`config.mk`:
```
export PLATFORM = asap7
export DESIGN_NAME = mem_arbiter
export DESIGN_NICKNAME = d
export VERILOG_FILES = /design/src/rtl/mem_arb_pkg.sv /design/src/rtl/arb_pick.sv /design/src/rtl/mem_arbiter.sv
export SDC_FILE = /design/constraint.sdc
export NUM_CORES = 1
export LEC_CHECK = 0
export ABC_CLOCK_PERIOD_IN_PS = 656
export BUFFER_PORTS_ARGS = -buffer_cell BUFx2_ASAP7_75t_R
export CAP_MARGIN = 10
export CELL_PAD_IN_SITES_DETAIL_PLACEMENT = 1
export CELL_PAD_IN_SITES_GLOBAL_PLACEMENT = 2
export CORE_MARGIN = 1
export CORE_UTILIZATION = 33
export CORNER = TC
export CTS_CLUSTER_DIAMETER = 30
export DETAILED_ROUTE_END_ITERATION = 8
export GPL_TIMING_DRIVEN = 1
export PLACE_DENSITY = 0.86
export SYNTH_ARGS = -nofsm -noshare
export SYNTH_HDL_FRONTEND = slang
export SYNTH_SLANG_ARGS = --single-unit
```
`constraint.sdc`:
```
# times in ps, capacitances in fF
create_clock -name clk -period 656 [get_ports clk]
set_input_delay 131.2 -clock clk [delete_from_list [all_inputs] [get_ports clk]]
set_output_delay 131.2 -clock clk [all_outputs]
set_load 5 [all_outputs]
```
`src/rtl/mem_arb_pkg.sv`:
```
// Shared types for the I/D-cache memory arbiter: FSM state and access owner.
package mem_arb_pkg;
  typedef enum logic [0:0] {IDLE = 1'b0, BUSY = 1'b1} state_e;
  typedef enum logic       {OWN_I = 1'b0, OWN_D = 1'b1} owner_e;

  // Wide enough for any TIMEOUT up to 65535.
  localparam int CNT_W = 16;
endpackage

```
`src/rtl/arb_pick.sv`:
```
// Combinational winner select; ARB_RR_EN selects round-robin ties, else D-cache priority.
module arb_pick
  import mem_arb_pkg::*;
(
  input  logic   ic_req_i,
  input  logic   dc_req_i,
  input  owner_e last_i,
  output owner_e winner_o
);
`ifdef ARB_RR_EN
  always_comb begin
    winner_o = dc_req_i ? OWN_D : OWN_I;
    // On a tie, whoever was not served last goes next.
    if (ic_req_i && dc_req_i) winner_o = (last_i == OWN_D) ? OWN_I : OWN_D;
  end
`else
  logic unused_arb;
  assign unused_arb = ic_req_i ^ last_i;
  always_comb winner_o = dc_req_i ? OWN_D : OWN_I;
`endif
endmodule

```
`src/rtl/mem_arbiter.sv`:
```
// Shares one single-port memory between I-cache (read) and D-cache (read/write).
// All outputs registered; optional round-robin tie-break via ARB_RR_EN.
module mem_arbiter
  import mem_arb_pkg::*;
#(
  parameter int ADDR_W  = 32,
  parameter int DATA_W  = 32,
  parameter int TIMEOUT = 255
) (
  input  logic              clk,
  input  logic              rst,
  input  logic              ic_req,
  input  logic [ADDR_W-1:0] ic_addr,
  output logic              ic_gnt,
  output logic              ic_rvalid,
  output logic [DATA_W-1:0] ic_rdata,
  input  logic              dc_req,
  input  logic              dc_we,
  input  logic [ADDR_W-1:0] dc_addr,
  input  logic [DATA_W-1:0] dc_wdata,
  output logic              dc_gnt,
  output logic              dc_rvalid,
  output logic [DATA_W-1:0] dc_rdata,
  output logic              mem_en,
  output logic              mem_we,
  output logic [ADDR_W-1:0] mem_addr,
  output logic [DATA_W-1:0] mem_wdata,
  input  logic [DATA_W-1:0] mem_rdata,
  input  logic              mem_ready,
  output logic              err
);
  localparam logic [CNT_W-1:0] TMO = CNT_W'(TIMEOUT);

  state_e            state_q, state_d;
  owner_e            owner_q, owner_d, winner;
  logic [CNT_W-1:0]  cnt_q, cnt_d;
  logic              ic_gnt_q, ic_gnt_d, dc_gnt_q, dc_gnt_d;
  logic              ic_rvalid_q, ic_rvalid_d, dc_rvalid_q, dc_rvalid_d;
  logic [DATA_W-1:0] ic_rdata_q, ic_rdata_d, dc_rdata_q, dc_rdata_d;
  logic              mem_en_q, mem_en_d, mem_we_q, mem_we_d, err_q, err_d;
  logic [ADDR_W-1:0] mem_addr_q, mem_addr_d;
  logic [DATA_W-1:0] mem_wdata_q, mem_wdata_d;
  logic              done;
  logic [DATA_W-1:0] done_data;

  arb_pick u_pick (
    .ic_req_i (ic_req),
    .dc_req_i (dc_req),
    .last_i   (owner_q),
    .winner_o (winner)
  );

  always_comb begin
    state_d     = state_q;
    owner_d     = owner_q;
    cnt_d       = cnt_q;
    ic_gnt_d    = 1'b0;
    dc_gnt_d    = 1'b0;
    ic_rvalid_d = 1'b0;
    dc_rvalid_d = 1'b0;
    ic_rdata_d  = ic_rdata_q;
    dc_rdata_d  = dc_rdata_q;
    mem_en_d    = 1'b0;
    mem_we_d    = mem_we_q;
    mem_addr_d  = mem_addr_q;
    mem_wdata_d = mem_wdata_q;
    err_d       = err_q;
    done        = 1'b0;
    done_data   = '0;
    case (state_q)
      IDLE: begin
        if (ic_req || dc_req) begin
          state_d  = BUSY;
          owner_d  = winner;
          cnt_d    = '0;
          mem_en_d = 1'b1;
          if (winner == OWN_D) begin
            dc_gnt_d    = 1'b1;
            mem_we_d    = dc_we;
            mem_addr_d  = dc_addr;
            mem_wdata_d = dc_wdata;
          end else begin
            ic_gnt_d    = 1'b1;
            mem_we_d    = 1'b0;
            mem_addr_d  = ic_addr;
            mem_wdata_d = '0;
          end
        end
      end
      BUSY: begin
        // mem_ready wins over a watchdog expiry on the same edge.
        if (mem_ready) begin
          done      = 1'b1;
          done_data = mem_rdata;
        end else if (cnt_q == TMO) begin
          done  = 1'b1;
          err_d = 1'b1;
        end else begin
          cnt_d = cnt_q + 1'b1;
        end
      end
      default: state_d = IDLE;
    endcase
    if (done) begin
      state_d = IDLE;
      if (owner_q == OWN_D) begin
        dc_rvalid_d = 1'b1;
        dc_rdata_d  = done_data;
      end else begin
        ic_rvalid_d = 1'b1;
        ic_rdata_d  = done_data;
      end
    end
  end

  always_ff @(posedge clk or posedge rst) begin
    if (rst) begin
      state_q     <= IDLE;
      owner_q     <= OWN_I;
      cnt_q       <= '0;
      ic_gnt_q    <= 1'b0;
      dc_gnt_q    <= 1'b0;
      ic_rvalid_q <= 1'b0;
      dc_rvalid_q <= 1'b0;
      ic_rdata_q  <= '0;
      dc_rdata_q  <= '0;
      mem_en_q    <= 1'b0;
      mem_we_q    <= 1'b0;
      mem_addr_q  <= '0;
      mem_wdata_q <= '0;
      err_q       <= 1'b0;
    end else begin
      state_q     <= state_d;
      owner_q     <= owner_d;
      cnt_q       <= cnt_d;
      ic_gnt_q    <= ic_gnt_d;
      dc_gnt_q    <= dc_gnt_d;
      ic_rvalid_q <= ic_rvalid_d;
      dc_rvalid_q <= dc_rvalid_d;
      ic_rdata_q  <= ic_rdata_d;
      dc_rdata_q  <= dc_rdata_d;
      mem_en_q    <= mem_en_d;
      mem_we_q    <= mem_we_d;
      mem_addr_q  <= mem_addr_d;
      mem_wdata_q <= mem_wdata_d;
      err_q       <= err_d;
    end
  end

  assign ic_gnt    = ic_gnt_q;
  assign dc_gnt    = dc_gnt_q;
  assign ic_rvalid = ic_rvalid_q;
  assign dc_rvalid = dc_rvalid_q;
  assign ic_rdata  = ic_rdata_q;
  assign dc_rdata  = dc_rdata_q;
  assign mem_en    = mem_en_q;
  assign mem_we    = mem_we_q;
  assign mem_addr  = mem_addr_q;
  assign mem_wdata = mem_wdata_q;
  assign err       = err_q;
endmodule

```
# After elaboration in Yosys (flattened, before gate mapping)

Index checks and enable logic that the tools add are counted.

Add/sub/neg operators: 1
Equal/unequal tests: 4
Mux-type cells: 27
Bitwise logic cells: 3
Reductions and logical operators: 6

Operators by type and width:

| cell                                           | count |
|---|---|
| 2-to-1 mux 32 bit                              | 4 |
| 2-to-1 mux 16 bit                              | 3 |
| case mux 16 bit (2 select lines)               | 1 |
| 2-to-1 mux 1 bit                               | 19 |
| adder 16 x 1 -> 16 bit, second input constant  | 1 |
| == test 16 x 8 -> 1 bit, second input constant | 1 |
| != test 2 bit, second input constant           | 3 |
| AND reduction 2 bit                            | 3 |
| AND reduction 3 bit                            | 2 |
| NOT 1 bit                                      | 3 |
| logical OR 1 bit                               | 1 |

Register bits after elaboration: 153
Input bits: 134
Output and inout port bits: 135
Logic and storage cells: 55

# Logic depth before layout (Yosys ltp)

Gate-level depths: netlist of run 1.

Word-level depth: 5
Mapped depth: 8
Depth with buffers taken out: 6

# By module

A second synthesis of run 1 with hierarchy kept.

Cell total of the unflattened synthesis: 700
Area, all modules: 102.279 µm²

By module, submodules not included:

| module      | instances | cells each | area an instance (µm²) | sequential area each (µm²) |
|---|---|---|---|---|
| mem_arbiter | 1         | 699        | 102.206                | 57.999 |
| arb_pick    | 1         | 1          | 0.073                  | 0.000 |

# Worst setup path before layout of run 1

Ideal clock, no wire load.

Path kind: in2reg
From: input port dc_req
To: register mem_addr_q[0] (netlist: mem_addr[0])
Library setup time: 25.8 ps
Data arrival time: 301.4 ps
Slack: 328.8 ps
Cell stages on the path: 7
Cells stage by stage: BUFx2 -> INVx1 -> AO21x1 -> INVx1 -> BUFx2 -> OA211x2 -> AOI21x1

Word-level cells in the longest chain between the ends: 2

Ends and longest elaborated chain:

| what                                                     | RTL line                          | RTL |
|---|---|---|
| start: declaration                                       | mem_arbiter.sv:17                 | `input logic dc_req,` |
| 2-to-1 mux 1 bit or logical OR 1 bit (tied branches)     | arb_pick.sv:19, mem_arbiter.sv:72 |  |
| 2-to-1 mux 32 bit or AND reduction 2 bit (tied branches) | n/a                               |  |
| end signal: assignment                                   | mem_arbiter.sv:144                | `mem_addr_q <= mem_addr_d;` |
| end: declaration                                         | mem_arbiter.sv:41                 | `logic [ADDR_W-1:0] mem_addr_q, mem_addr_d;` |

Parallel ways exist; a longest one is shown, timed or not.
A chain may end at the register's enable or synchronous reset.

# Worst setup path in the final report of run 1

From: register state_q
To: register dc_rdata_q[1] (netlist: dc_rdata[1])

Word-level cells in the longest chain between the ends: 2

Ends and longest elaborated chain:

| what                                 | RTL line           | RTL |
|---|---|---|
| start: declaration                   | mem_arbiter.sv:34  | `state_e state_q, state_d;` |
| start signal: assignment             | mem_arbiter.sv:133 | `state_q <= state_d;` |
| 2-to-1 mux 1 bit                     | mem_arbiter.sv:70  | `case (state_q)` |
| AND reduction 2 bit (no source line) | n/a                |  |
| end signal: assignment               | mem_arbiter.sv:141 | `dc_rdata_q <= dc_rdata_d;` |
| end: declaration                     | mem_arbiter.sv:39  | `logic [DATA_W-1:0] ic_rdata_q, ic_rdata_d, dc_rdata_q, dc_rdata_d;` |

Parallel ways exist; a longest one is shown, timed or not.

==> results.json, run 1 <==
{
  "row_count": 64,
  "grt_overflow": 0,
  "cts_made_buffers": 17,
  "cp.required_ps": 719,
  "yosysTopAreaCellShare_pct": 57.5,
  "critPathKind": "flop to flop",
  "cts_setup_buffers": 0,
  "swShare_pct": 41.2,
  "ctsResizeCount": 0,
  "total_leakage_power_nw": 82.1,
  "cp_slowest_stage_delay_ps": 63,
  "drt_pass1_iterations": 6,
  "first_global_vias": 7597,
  "synth_top_area_cell": "DFFASRHQNx1",
  "worst_setup_path_start_kind": "flop",
  "rsz0062_at_grt": "false",
  "htreeDepth": 4,
  "cp_slowest_cell": "INVx1",
  "ant_nets": 0,
  "max_clock_freq_mhz": 2430,
  "clk_latency_ps": 85,
  "synthDistinctLibCells": 34,
  "area_delta_synth_final_pct": 32.9,
  "ys_seq_area_share_pct": 57.5,
  "fillers": 1957,
  "grt_pass1_wl_um": 4090,
  "crit_buf_inv": 2,
  "total_power_uw": 990,
  "clkSinkCount": 153,
  "critical_path_peak_fanout": 45,
  "die-width_um": 19.5,
  "crit_path_cell_trace": "BUFx3 -> INVx1 -> AND5x1 -> AO32x2 -> NAND2x2 -> AO32x1",
  "routedWlPerCell_um": 2.19,
  "power_density_nw_per_um2": 7390,
  "setup_viol": 0,
  "p_seq_share_pct": 36.7,
  "ios": 269,
  "cts.reportedPaths.clkPinSlew_ps": 21,
  "yosysMostFrequentCell": "INVx1",
  "synth_area_um2": 101,
  "cts.path.max_buffers": 2,
  "core_region_area_um2": 301,
  "netlist_instances": 672,
  "start_util_pct": 33.5,
  "post-route-min-period_ps": 412,
  "ys_ff_latch": 153,
  "hold_viol": 0,
  "io_buffers": 268,
  "finClkSkew_ps": 6.06,
  "p_sw_uw": 408,
  "vias_per_cell": 6.66,
  "p_int_uw": 582,
  "clockRootBuffer": "BUFx4",
  "gp_congestion": 0.558,
  "peakVddDrop_mv": 1.99,
  "cpLargestDelayFamily": "buffers and inverters",
  "async_reset_ff_share_pct": 100,
  "grt_max_degree": 89,
  "worst_pin_slew_ps": 256,
  "synthFlopType": "DFFASRHQNx1",
  "post-route-period-util_pct": 62.8,
  "status": "completed",
  "cts_tree": "built",
  "drv_cap": 0,
  "comb_power_share_pct": 37.4,
  "die_area_um2": 379,
  "slew_headroom_pct": 19.9,
  "place.detailed.hpwl_um": 1880,
  "synth_common_cells": "190 x INVx1, 153 x DFFASRHQNx1, 99 x AO32x1",
  "drive_above_1_share_pct": 33.8,
  "synthTopCellsByArea": "DFFASRHQNx1 58%, AO32x1 11%, INVx1 8.2%, OA211x2 3.9%, AOI21x1 3.7%",
  "crit_arrival_ps": 476,
  "dieHeight_um": 19.5,
  "vias": 8040,
  "drv_slew": 0,
  "hold_path_class": "flop to flop",
  "cts_hold_buf": 0,
  "grt.total_usage_pct": 8.40,
  "antenna_cells": 0,
  "syn_area_per_cell_um2": 0.150,
  "clkPwrFrac_pct": 25.9,
  "routed_wl_um": 2650,
  "final_nets": 1200,
  "setup_tns_ps": 0,
  "setup.worst_path.end_class": "flop",
  "drt_iter0_drc": 285,
  "route.detailed.drc": 0,
  "yosysWarnings": 1
}
kinds of logic (layout without fill, tap and decap cells):
kind of cell,after synthesis,count (layout),synth area share [%]
buffers and inverters,242,497,12.2
AO/OA/AOI/OAI,192,192,22.3
AND/OR/NAND/NOR,84,84,7.89
flip-flops,153,153,57.5
other,1,153,0.0434
flip-flops by register name, indices dropped and copies added (netlist names):
signal and count:
cnt_q 16, dc_gnt 1, dc_rdata 32, dc_rvalid 1
err 1, ic_gnt 1, ic_rdata 32, ic_rvalid 1
mem_addr 32, mem_en 1, mem_wdata 32, mem_we 1
owner_q 1, state_q 1
cells in the final DEF, fill, tap and decap left out, types with 4 or more instances in the layout:
cell type / instances
AND3x1: 6
INVx1: 189
OR4x1: 5
AO21x1: 8
AOI21x1: 32
BUFx10: 16
OR5x1: 4
OR3x1: 7
BUFx2: 267
TIEHIx1: 153
AO32x1: 99
NAND2x1: 37
INVx4: 4
DFFASRHQNx1: 153
OA211x2: 34
OAI21x1: 5
BUFx3: 6
AND2x2: 5
NOR2x1: 7
power by group through the flow:
stage / Clock (mW) / Combinational, mW / Sequential (mW)
after floorplan: 0 / 0.270 / 0.365
after CTS: 0.260 / 0.373 / 0.364
after global routing: 0.270 / 0.387 / 0.367
after global placement: 0 / 0.370 / 0.369
final: 0.257 / 0.370 / 0.364
after detailed placement: 0 / 0.372 / 0.370
per-layer routing:
layer,track usage [%],part of all wire (%),vias up,wire (um)
M1,-,-,2909,-
M2,18.3,36,4417,948
M3,14.7,43,599,1140
M4,6.67,17,115,457
M5,2.22,3.8,0,100
M6,0,0,0,0
M7,0,0,-,0
cell type report:
class	count	area, um2	area share (%)
well taps	128	3.73	2.79
tie cells	153	6.69	4.99
repair buffers	274	20.1	15.0
inverters	191	8.41	6.28
clock inverters	15	3.21	2.39
flip-flops and latches	153	58.0	43.3
clock buffers	17	3.37	2.51
multi-input cells	276	30.5	22.7
final timing paths:
| kind | start | to | slack, ps | cells after the start |
|---|---|---|---|---|
| max | state_q | dc_rdata[1] | 244 | 6 |
| min | mem_addr[6] | mem_addr[6] | 57 | 1 |
| max reg2reg | state_q | dc_rdata[1] | 244 | 6 |
| min reg2reg | mem_addr[6] | mem_addr[6] | 57 | 1 |
| max in group asynchronous | rst | ic_rdata[21] | 419 | 3 |
| min in group asynchronous | rst | mem_wdata[28] | 86 | 2 |
metrics by stage:
stage / hold WS [ps] / setup slack, ps / instance area (um2) / std cells / util, %
4_1_cts: 57.6 / 241 / 134 / 1207 / 44.5
3_3_place_gp: 58.0 / 238 / 127 / 1175 / 42.3
5_1_grt: 58.1 / 226 / 134 / 1207 / 44.5
3_5_place_dp: 57.9 / 236 / 127 / 1175 / 42.3
2_1_floorplan: 56.0 / 110 / 107 / 824 / -
6_report: 57.1 / 244 / 134 / 1207 / 44.5
(Power assumes the default switching activity.)
==> run 2, diff against run 1 <==
ABC_AREA = 1   (was unset)
ABC_CLOCK_PERIOD_IN_PS = 400   (was 656)
CORE_UTILIZATION = 34   (was 33)
PLACE_DENSITY = 0.87   (was 0.86)
clock period = 400 ps   (was 656 ps; I/O delays follow)
==> run 2 against run 1 <==
Effect of this change: maximum frequency is 21% higher; register-to-register slack worse by 180 ps; non-clock buffer count increased by 11; clock skew is 0.16 ps lower; wire length up 5.3%; core utilization increased by 0.24 points; combinational power up 67%; largest power group unchanged; flip-flop and latch count unchanged; largest cell class unchanged; sequential power increased by 68%; critical path depth increased by 2.
==> results.json, run 2 <==
{
  "final_common_cell": "BUFx2",
  "wl_m4_um": 312,
  "synth_top_area_cell": "DFFASRHQNx1",
  "setup.worst_path.end_class": "flop",
  "worst_pin_slew_ps": 158,
  "critical_path_peak_fanout": 33,
  "synthTopCellsByArea": "DFFASRHQNx1 51%, OAI21x1 11%, INVx1 7.5%, AO21x1 5.2%, OR3x1 5.0%",
  "yosysWarnings": 1,
  "drv_cap": 0,
  "ios": 269,
  "worst_setup_path_start_kind": "flop",
  "grt.total_usage_pct": 8.39,
  "fin_area_um2": 147,
  "grt_overflow": 0,
  "ant_nets": 0,
  "clk_latency_ps": 86,
  "yosysMostFrequentCell": "INVx1",
  "synth_common_cells": "194 x INVx1, 153 x DFFASRHQNx1, 104 x OAI21x1",
  "post-route-min-period_ps": 339,
  "setup_tns_ps": 0,
  "pre_cts_ws_ps": 68.4,
  "total_leakage_power_nw": 94.8,
  "cp.required_ps": 463,
  "clkPwrFrac_pct": 25.1,
  "cts.path.max_buffers": 2,
  "cts_tree": "built",
  "p_seq_share_pct": 37.3,
  "power_density_nw_per_um2": 11200,
  "synth_area_um2": 113,
  "hold_viol": 0,
  "antenna_cells": 0,
  "placed_area_um2": 140,
  "gp_congestion": 0.549,
  "clkSinkCount": 153,
  "start_util_pct": 34.4,
  "dieHeight_um": 20.2,
  "first_global_vias": 8174,
  "vias_per_cell": 6.09,
  "grt_max_degree": 67,
  "m2_length_um": 1060,
  "row_count": 67,
  "max_clock_freq_mhz": 2950,
  "yosysTopAreaCellShare_pct": 51.4,
  "async_reset_ff_share_pct": 100,
  "peakVddDrop_mv": 3.10,
  "drive_above_1_share_pct": 30.0,
  "cts_made_buffers": 17,
  "timing.hold.ws_ps": 5.71,
  "io_buffers": 268,
  "core_region_area_um2": 328,
  "die-width_um": 20.2,
  "drt_pass1_iterations": 4,
  "cts.reportedPaths.clkPinSlew_ps": 18,
  "comb_power_share_pct": 37.7,
  "routedWlPerCell_um": 2.05,
  "status": "completed",
  "synthDistinctLibCells": 20,
  "placed_cells": 1330,
  "hold_path_class": "input pin to asynchronous set/reset pin",
  "finClkSkew_ps": 5.90,
  "cts_setup_buffers": 0,
  "slew_headroom_pct": 50.6,
  "setup_viol": 0,
  "area_delta_synth_final_pct": 30.1,
  "post-route-period-util_pct": 84.8,
  "clockRootBuffer": "BUFx4",
  "htreeDepth": 4,
  "crit_arrival_ps": 402,
  "ys_seq_area_share_pct": 51.4,
  "routed_wl_um": 2790,
  "ys_ff_latch": 153,
  "vias": 8290,
  "syn_area_per_cell_um2": 0.140,
  "final_nets": 1349,
  "die_area_um2": 409,
  "grt_pass1_wl_um": 4330,
  "p_sw_uw": 694,
  "swShare_pct": 42.4,
  "final_cell_mix": "268 x BUFx2, 192 x INVx1, 153 x DFFASRHQNx1, 153 x TIEHIx1, 104 x OAI21x1",
  "p_int_uw": 945,
  "stdcell_count": 1362,
  "drt_iter0_drc": 155,
  "synthFlopType": "DFFASRHQNx1",
  "route.detailed.drc": 0,
  "setup_ws_ps": 60.7,
  "critPathKind": "flop to flop",
  "ctsResizeCount": 0,
  "netlist_instances": 805,
  "wl_m3_um": 1270,
  "drv_slew": 0,
  "rsz0062_at_grt": "false",
  "cts_hold_buf": 0,
  "place.detailed.hpwl_um": 2130
}
[run 2: changes by cell type after synthesis, sizes merged, moves of 7 or more]
cell / change
AO21: +58
AO32: -100
NAND2: -16
OA211: -34
AOI21: -28
AO22: +32
OR4: -7
NOR2: +55
OR3: +57
AND2: +35
OAI21: +99
[run 2: worst max-delay path: stages, from the launching register on]
cell         delay (ps)
DFFASRHQNx1          79
NOR2x2               28
NAND2x2              32
NOR2x2               29
AOI21x1              26
BUFx3                31
NOR2x2               12
BUFx6f               37
OAI21x1              22
[run 2: area by class of cell]
cell class / instances / area, um2
Tap cell: 134 / 3.91
Clock buffer: 17 / 3.37
Timing Repair Buffer: 285 / 21.4
Clock inverter: 15 / 3.09
Tie cell: 153 / 6.69
Inverter: 194 / 8.54
Sequential cell: 153 / 58.0
Fill cell: 2217 / 181
Multi-Input combinational cell: 411 / 41.7
[run 2: metrics by stage]
stage,utilization [%],total power [mW]
2_1_floorplan,-,1.06
3_3_place_gp,42.7,1.24
3_5_place_dp,42.7,1.25
4_1_cts,44.7,1.66
5_1_grt,44.7,1.70
6_report,44.7,1.64
[run 2: per-layer routing]
layer / GRT usage, % / vias to the layer above / part of all wire [%]
M1: - / 3166 / -
M2: 18.5 / 4469 / 38
M3: 15.9 / 498 / 46
M4: 4.04 / 157 / 11
M5: 2.98 / 0 / 5.3
M6: 0 / 0 / 0
M7: 0 / - / 0
[run 2: cell families after synthesis]
logic type | after synthesis | synth area share (%)
AND/OR/NAND/NOR | 198 | 16.1
buffers and inverters | 240 | 11.6
XOR/XNOR | 5 | 0.711
AO/OA/AOI/OAI | 208 | 20.2
other | 1 | 0.0388
flip-flops | 153 | 51.4
[run 2: path summary, 6_finish.rpt]
check	start	endpoint	slack [ps]	depth (start not counted)
worst max-delay path	cnt_q[0]	ic_rdata[31]	61	8
worst min-delay path	rst	ic_rdata[23]	6	2
worst max register to register	cnt_q[0]	ic_rdata[31]	61	8
worst min register to register	err	err	55	1
max in group asynchronous	rst	mem_wdata[7]	267	3
min in group clk	ic_req	ic_gnt	11	2
[run 2: power groups by stage]
stage | sequential (mW) | clock, mW | combinational, mW
after floorplan | 0.609 | 0 | 0.451
after global placement | 0.619 | 0 | 0.620
after detailed placement | 0.622 | 0 | 0.624
after CTS | 0.613 | 0.418 | 0.625
after global routing | 0.619 | 0.432 | 0.649
final | 0.611 | 0.411 | 0.618
==> run 3, diff against run 2 <==
ABC_CLOCK_PERIOD_IN_PS = 345   (was 400)
clock period = 345 ps   (was 400 ps; I/O delays follow)
==> run 3 against run 2 <==
Effect of this change: flip-flop and latch count unchanged; non-clock buffer count is 41 higher; sequential share of layout area decreased by 0.61 points; hold slack improved by 1.8 ps; final cell count increased by 3.0%; count of clock-buffer cells in the layout increased by 5; highest routed layer unchanged.
==> results.json, run 3 (synthesis gave the netlist of run 2 again) <==
{
  "p_seq_share_pct": 36.8,
  "status": "completed",
  "swShare_pct": 40.7,
  "cts_hold_buf": 12,
  "hold_path_class": "input pin to asynchronous set/reset pin",
  "cts_setup_buffers": 0,
  "total_leakage_power_nw": 99.4,
  "clkSinkCount": 153,
  "first_global_vias": 8175,
  "drt_iter0_drc": 182,
  "setup_tns_ps": 0,
  "grt_max_degree": 66,
  "route.detailed.drc": 0,
  "clkPwrFrac_pct": 25.7,
  "worst_pin_slew_ps": 149,
  "drv_cap": 0,
  "pre_cts_ws_ps": 21.6,
  "setup_viol": 0,
  "grt_pass1_wl_um": 4400,
  "drv_slew": 0,
  "drt_pass1_iterations": 4,
  "max_clock_freq_mhz": 3050,
  "ctsResizeCount": 0,
  "die-width_um": 20.2,
  "clockRootBuffer": "BUFx4",
  "cp.required_ps": 405,
  "slew_headroom_pct": 53.3,
  "area_delta_synth_final_pct": 32.2,
  "rsz0062_at_grt": "false",
  "cpLargestDelayFamily": "simple AND/OR/NAND/NOR gates",
  "cp_slowest_stage_delay_ps": 78,
  "crit_arrival_ps": 388,
  "peakVddDrop_mv": 3.74,
  "fillers": 2177,
  "final_cell_mix": "302 x BUFx2, 192 x INVx1, 153 x DFFASRHQNx1, 153 x TIEHIx1, 104 x OAI21x1",
  "finClkSkew_ps": 5.41,
  "p_sw_uw": 785,
  "place.detailed.hpwl_um": 2170,
  "htreeDepth": 4,
  "register_area_um2": 58.0,
  "cts_made_buffers": 17,
  "io_buffers": 268,
  "routedWlPerCell_um": 2.04,
  "antenna_cells": 0,
  "comb_power_share_pct": 37.5,
  "critical_path_peak_fanout": 12,
  "vias": 8473,
  "post-route-period-util_pct": 94.9,
  "total_power_mw": 1.93,
  "core_region_area_um2": 328,
  "setup_ws_ps": 17.5,
  "power_density_nw_per_um2": 12900,
  "p_int_mw": 1.14,
  "critPathKind": "flop to flop",
  "dieHeight_um": 20.2,
  "stdcell_count": 1403,
  "crit_buf_inv": 0,
  "cts.reportedPaths.clkPinSlew_ps": 17,
  "post-route-util_pct": 45.4,
  "ios": 269,
  "cp_slowest_cell": "DFFASRHQNx1",
  "cts_tree": "built",
  "clk_latency_ps": 85,
  "gp_congestion": 0.547,
  "worst_setup_path_start_kind": "flop",
  "post-route-min-period_ps": 328,
  "start_util_pct": 34.4,
  "grt_overflow": 0,
  "die_area_um2": 409,
  "grt.total_usage_pct": 8.51,
  "cts.path.max_buffers": 2,
  "final_common_cell": "BUFx2",
  "routed_wl_um": 2860,
  "final_nets": 1390,
  "setup.worst_path.end_class": "flop",
  "crit_top_cell": "NAND2x1",
  "multiInputGateArea_um2": 41.7,
  "crit_path_cell_trace": "NAND2x1 -> NOR2x1 -> NAND2x1 -> NOR2x1 -> AOI21x1 -> NAND2x1 -> OAI21x1",
  "placed_cells": 1337,
  "drive_above_1_share_pct": 32.3,
  "row_count": 67,
  "vias_per_cell": 6.04,
  "ant_nets": 0,
  "hold_viol": 0
}
## run 3: cell count changes in the layout (fill, tap and decap cells not counted), moves of 3 or more
| cell | delta |
|---|---|
| CKINVDCx5p33 | -3 |
| BUFx2 | +34 |
| INVx3 | -3 |
| INVx4 | +5 |
| BUFx6f | +5 |
| BUFx3 | +3 |
| CKINVDCx6p67 | -3 |
## run 3: routing by layer
metal	global-route usage [%]	up-vias	part of all wire, %	wire, um
M1	-	3248	-	-
M2	18.4	4568	38	1080
M3	16.4	504	46	1330
M4	3.79	153	10	298
M5	3.34	0	5.3	151
M6	0	0	0	0
M7	0	-	0	0
## run 3: final timing paths
| path | startpoint | slack [ps] | endpoint | cells past startpoint |
|---|---|---|---|---|
| setup / recovery | cnt_q[10] | 17 | cnt_q[7] | 7 |
| hold / removal | rst | 8 | ic_rdata[23] | 2 |
| setup reg to reg | cnt_q[10] | 17 | cnt_q[7] | 7 |
| hold reg to reg | dc_rdata[16] | 56 | dc_rdata[16] | 1 |
| max in group asynchronous | rst | 226 | mem_addr[14] | 3 |
| min in group clk | mem_ready | 10 | err | 3 |
## run 3: final cells by class
cell class,instances,area share [%]
Sequential cell,153,38.9
Multi-Input combinational cell,411,28.0
Tap cell,134,2.62
Timing Repair Buffer,326,16.6
Tie cell,153,4.49
Inverter,194,5.73
Clock inverter,10,0.792
Clock buffer,22,2.90
## run 3: power groups by stage
stage	logic (mW)	clock network [mW]	registers, mW
final	0.724	0.496	0.709
after global routing	0.758	0.520	0.718
after CTS	0.728	0.504	0.710
after detailed placement	0.724	0	0.720
after global placement	0.720	0	0.718
after floorplan	0.523	0	0.706
## run 3: stage by stage
stage / area (um2) / hold WS (ps)
6_report: 149 / 7.52
2_1_floorplan: 119 / 53.7
3_3_place_gp: 141 / 55.5
5_1_grt: 149 / 3.75
4_1_cts: 147 / 0.245
3_5_place_dp: 141 / 56.6
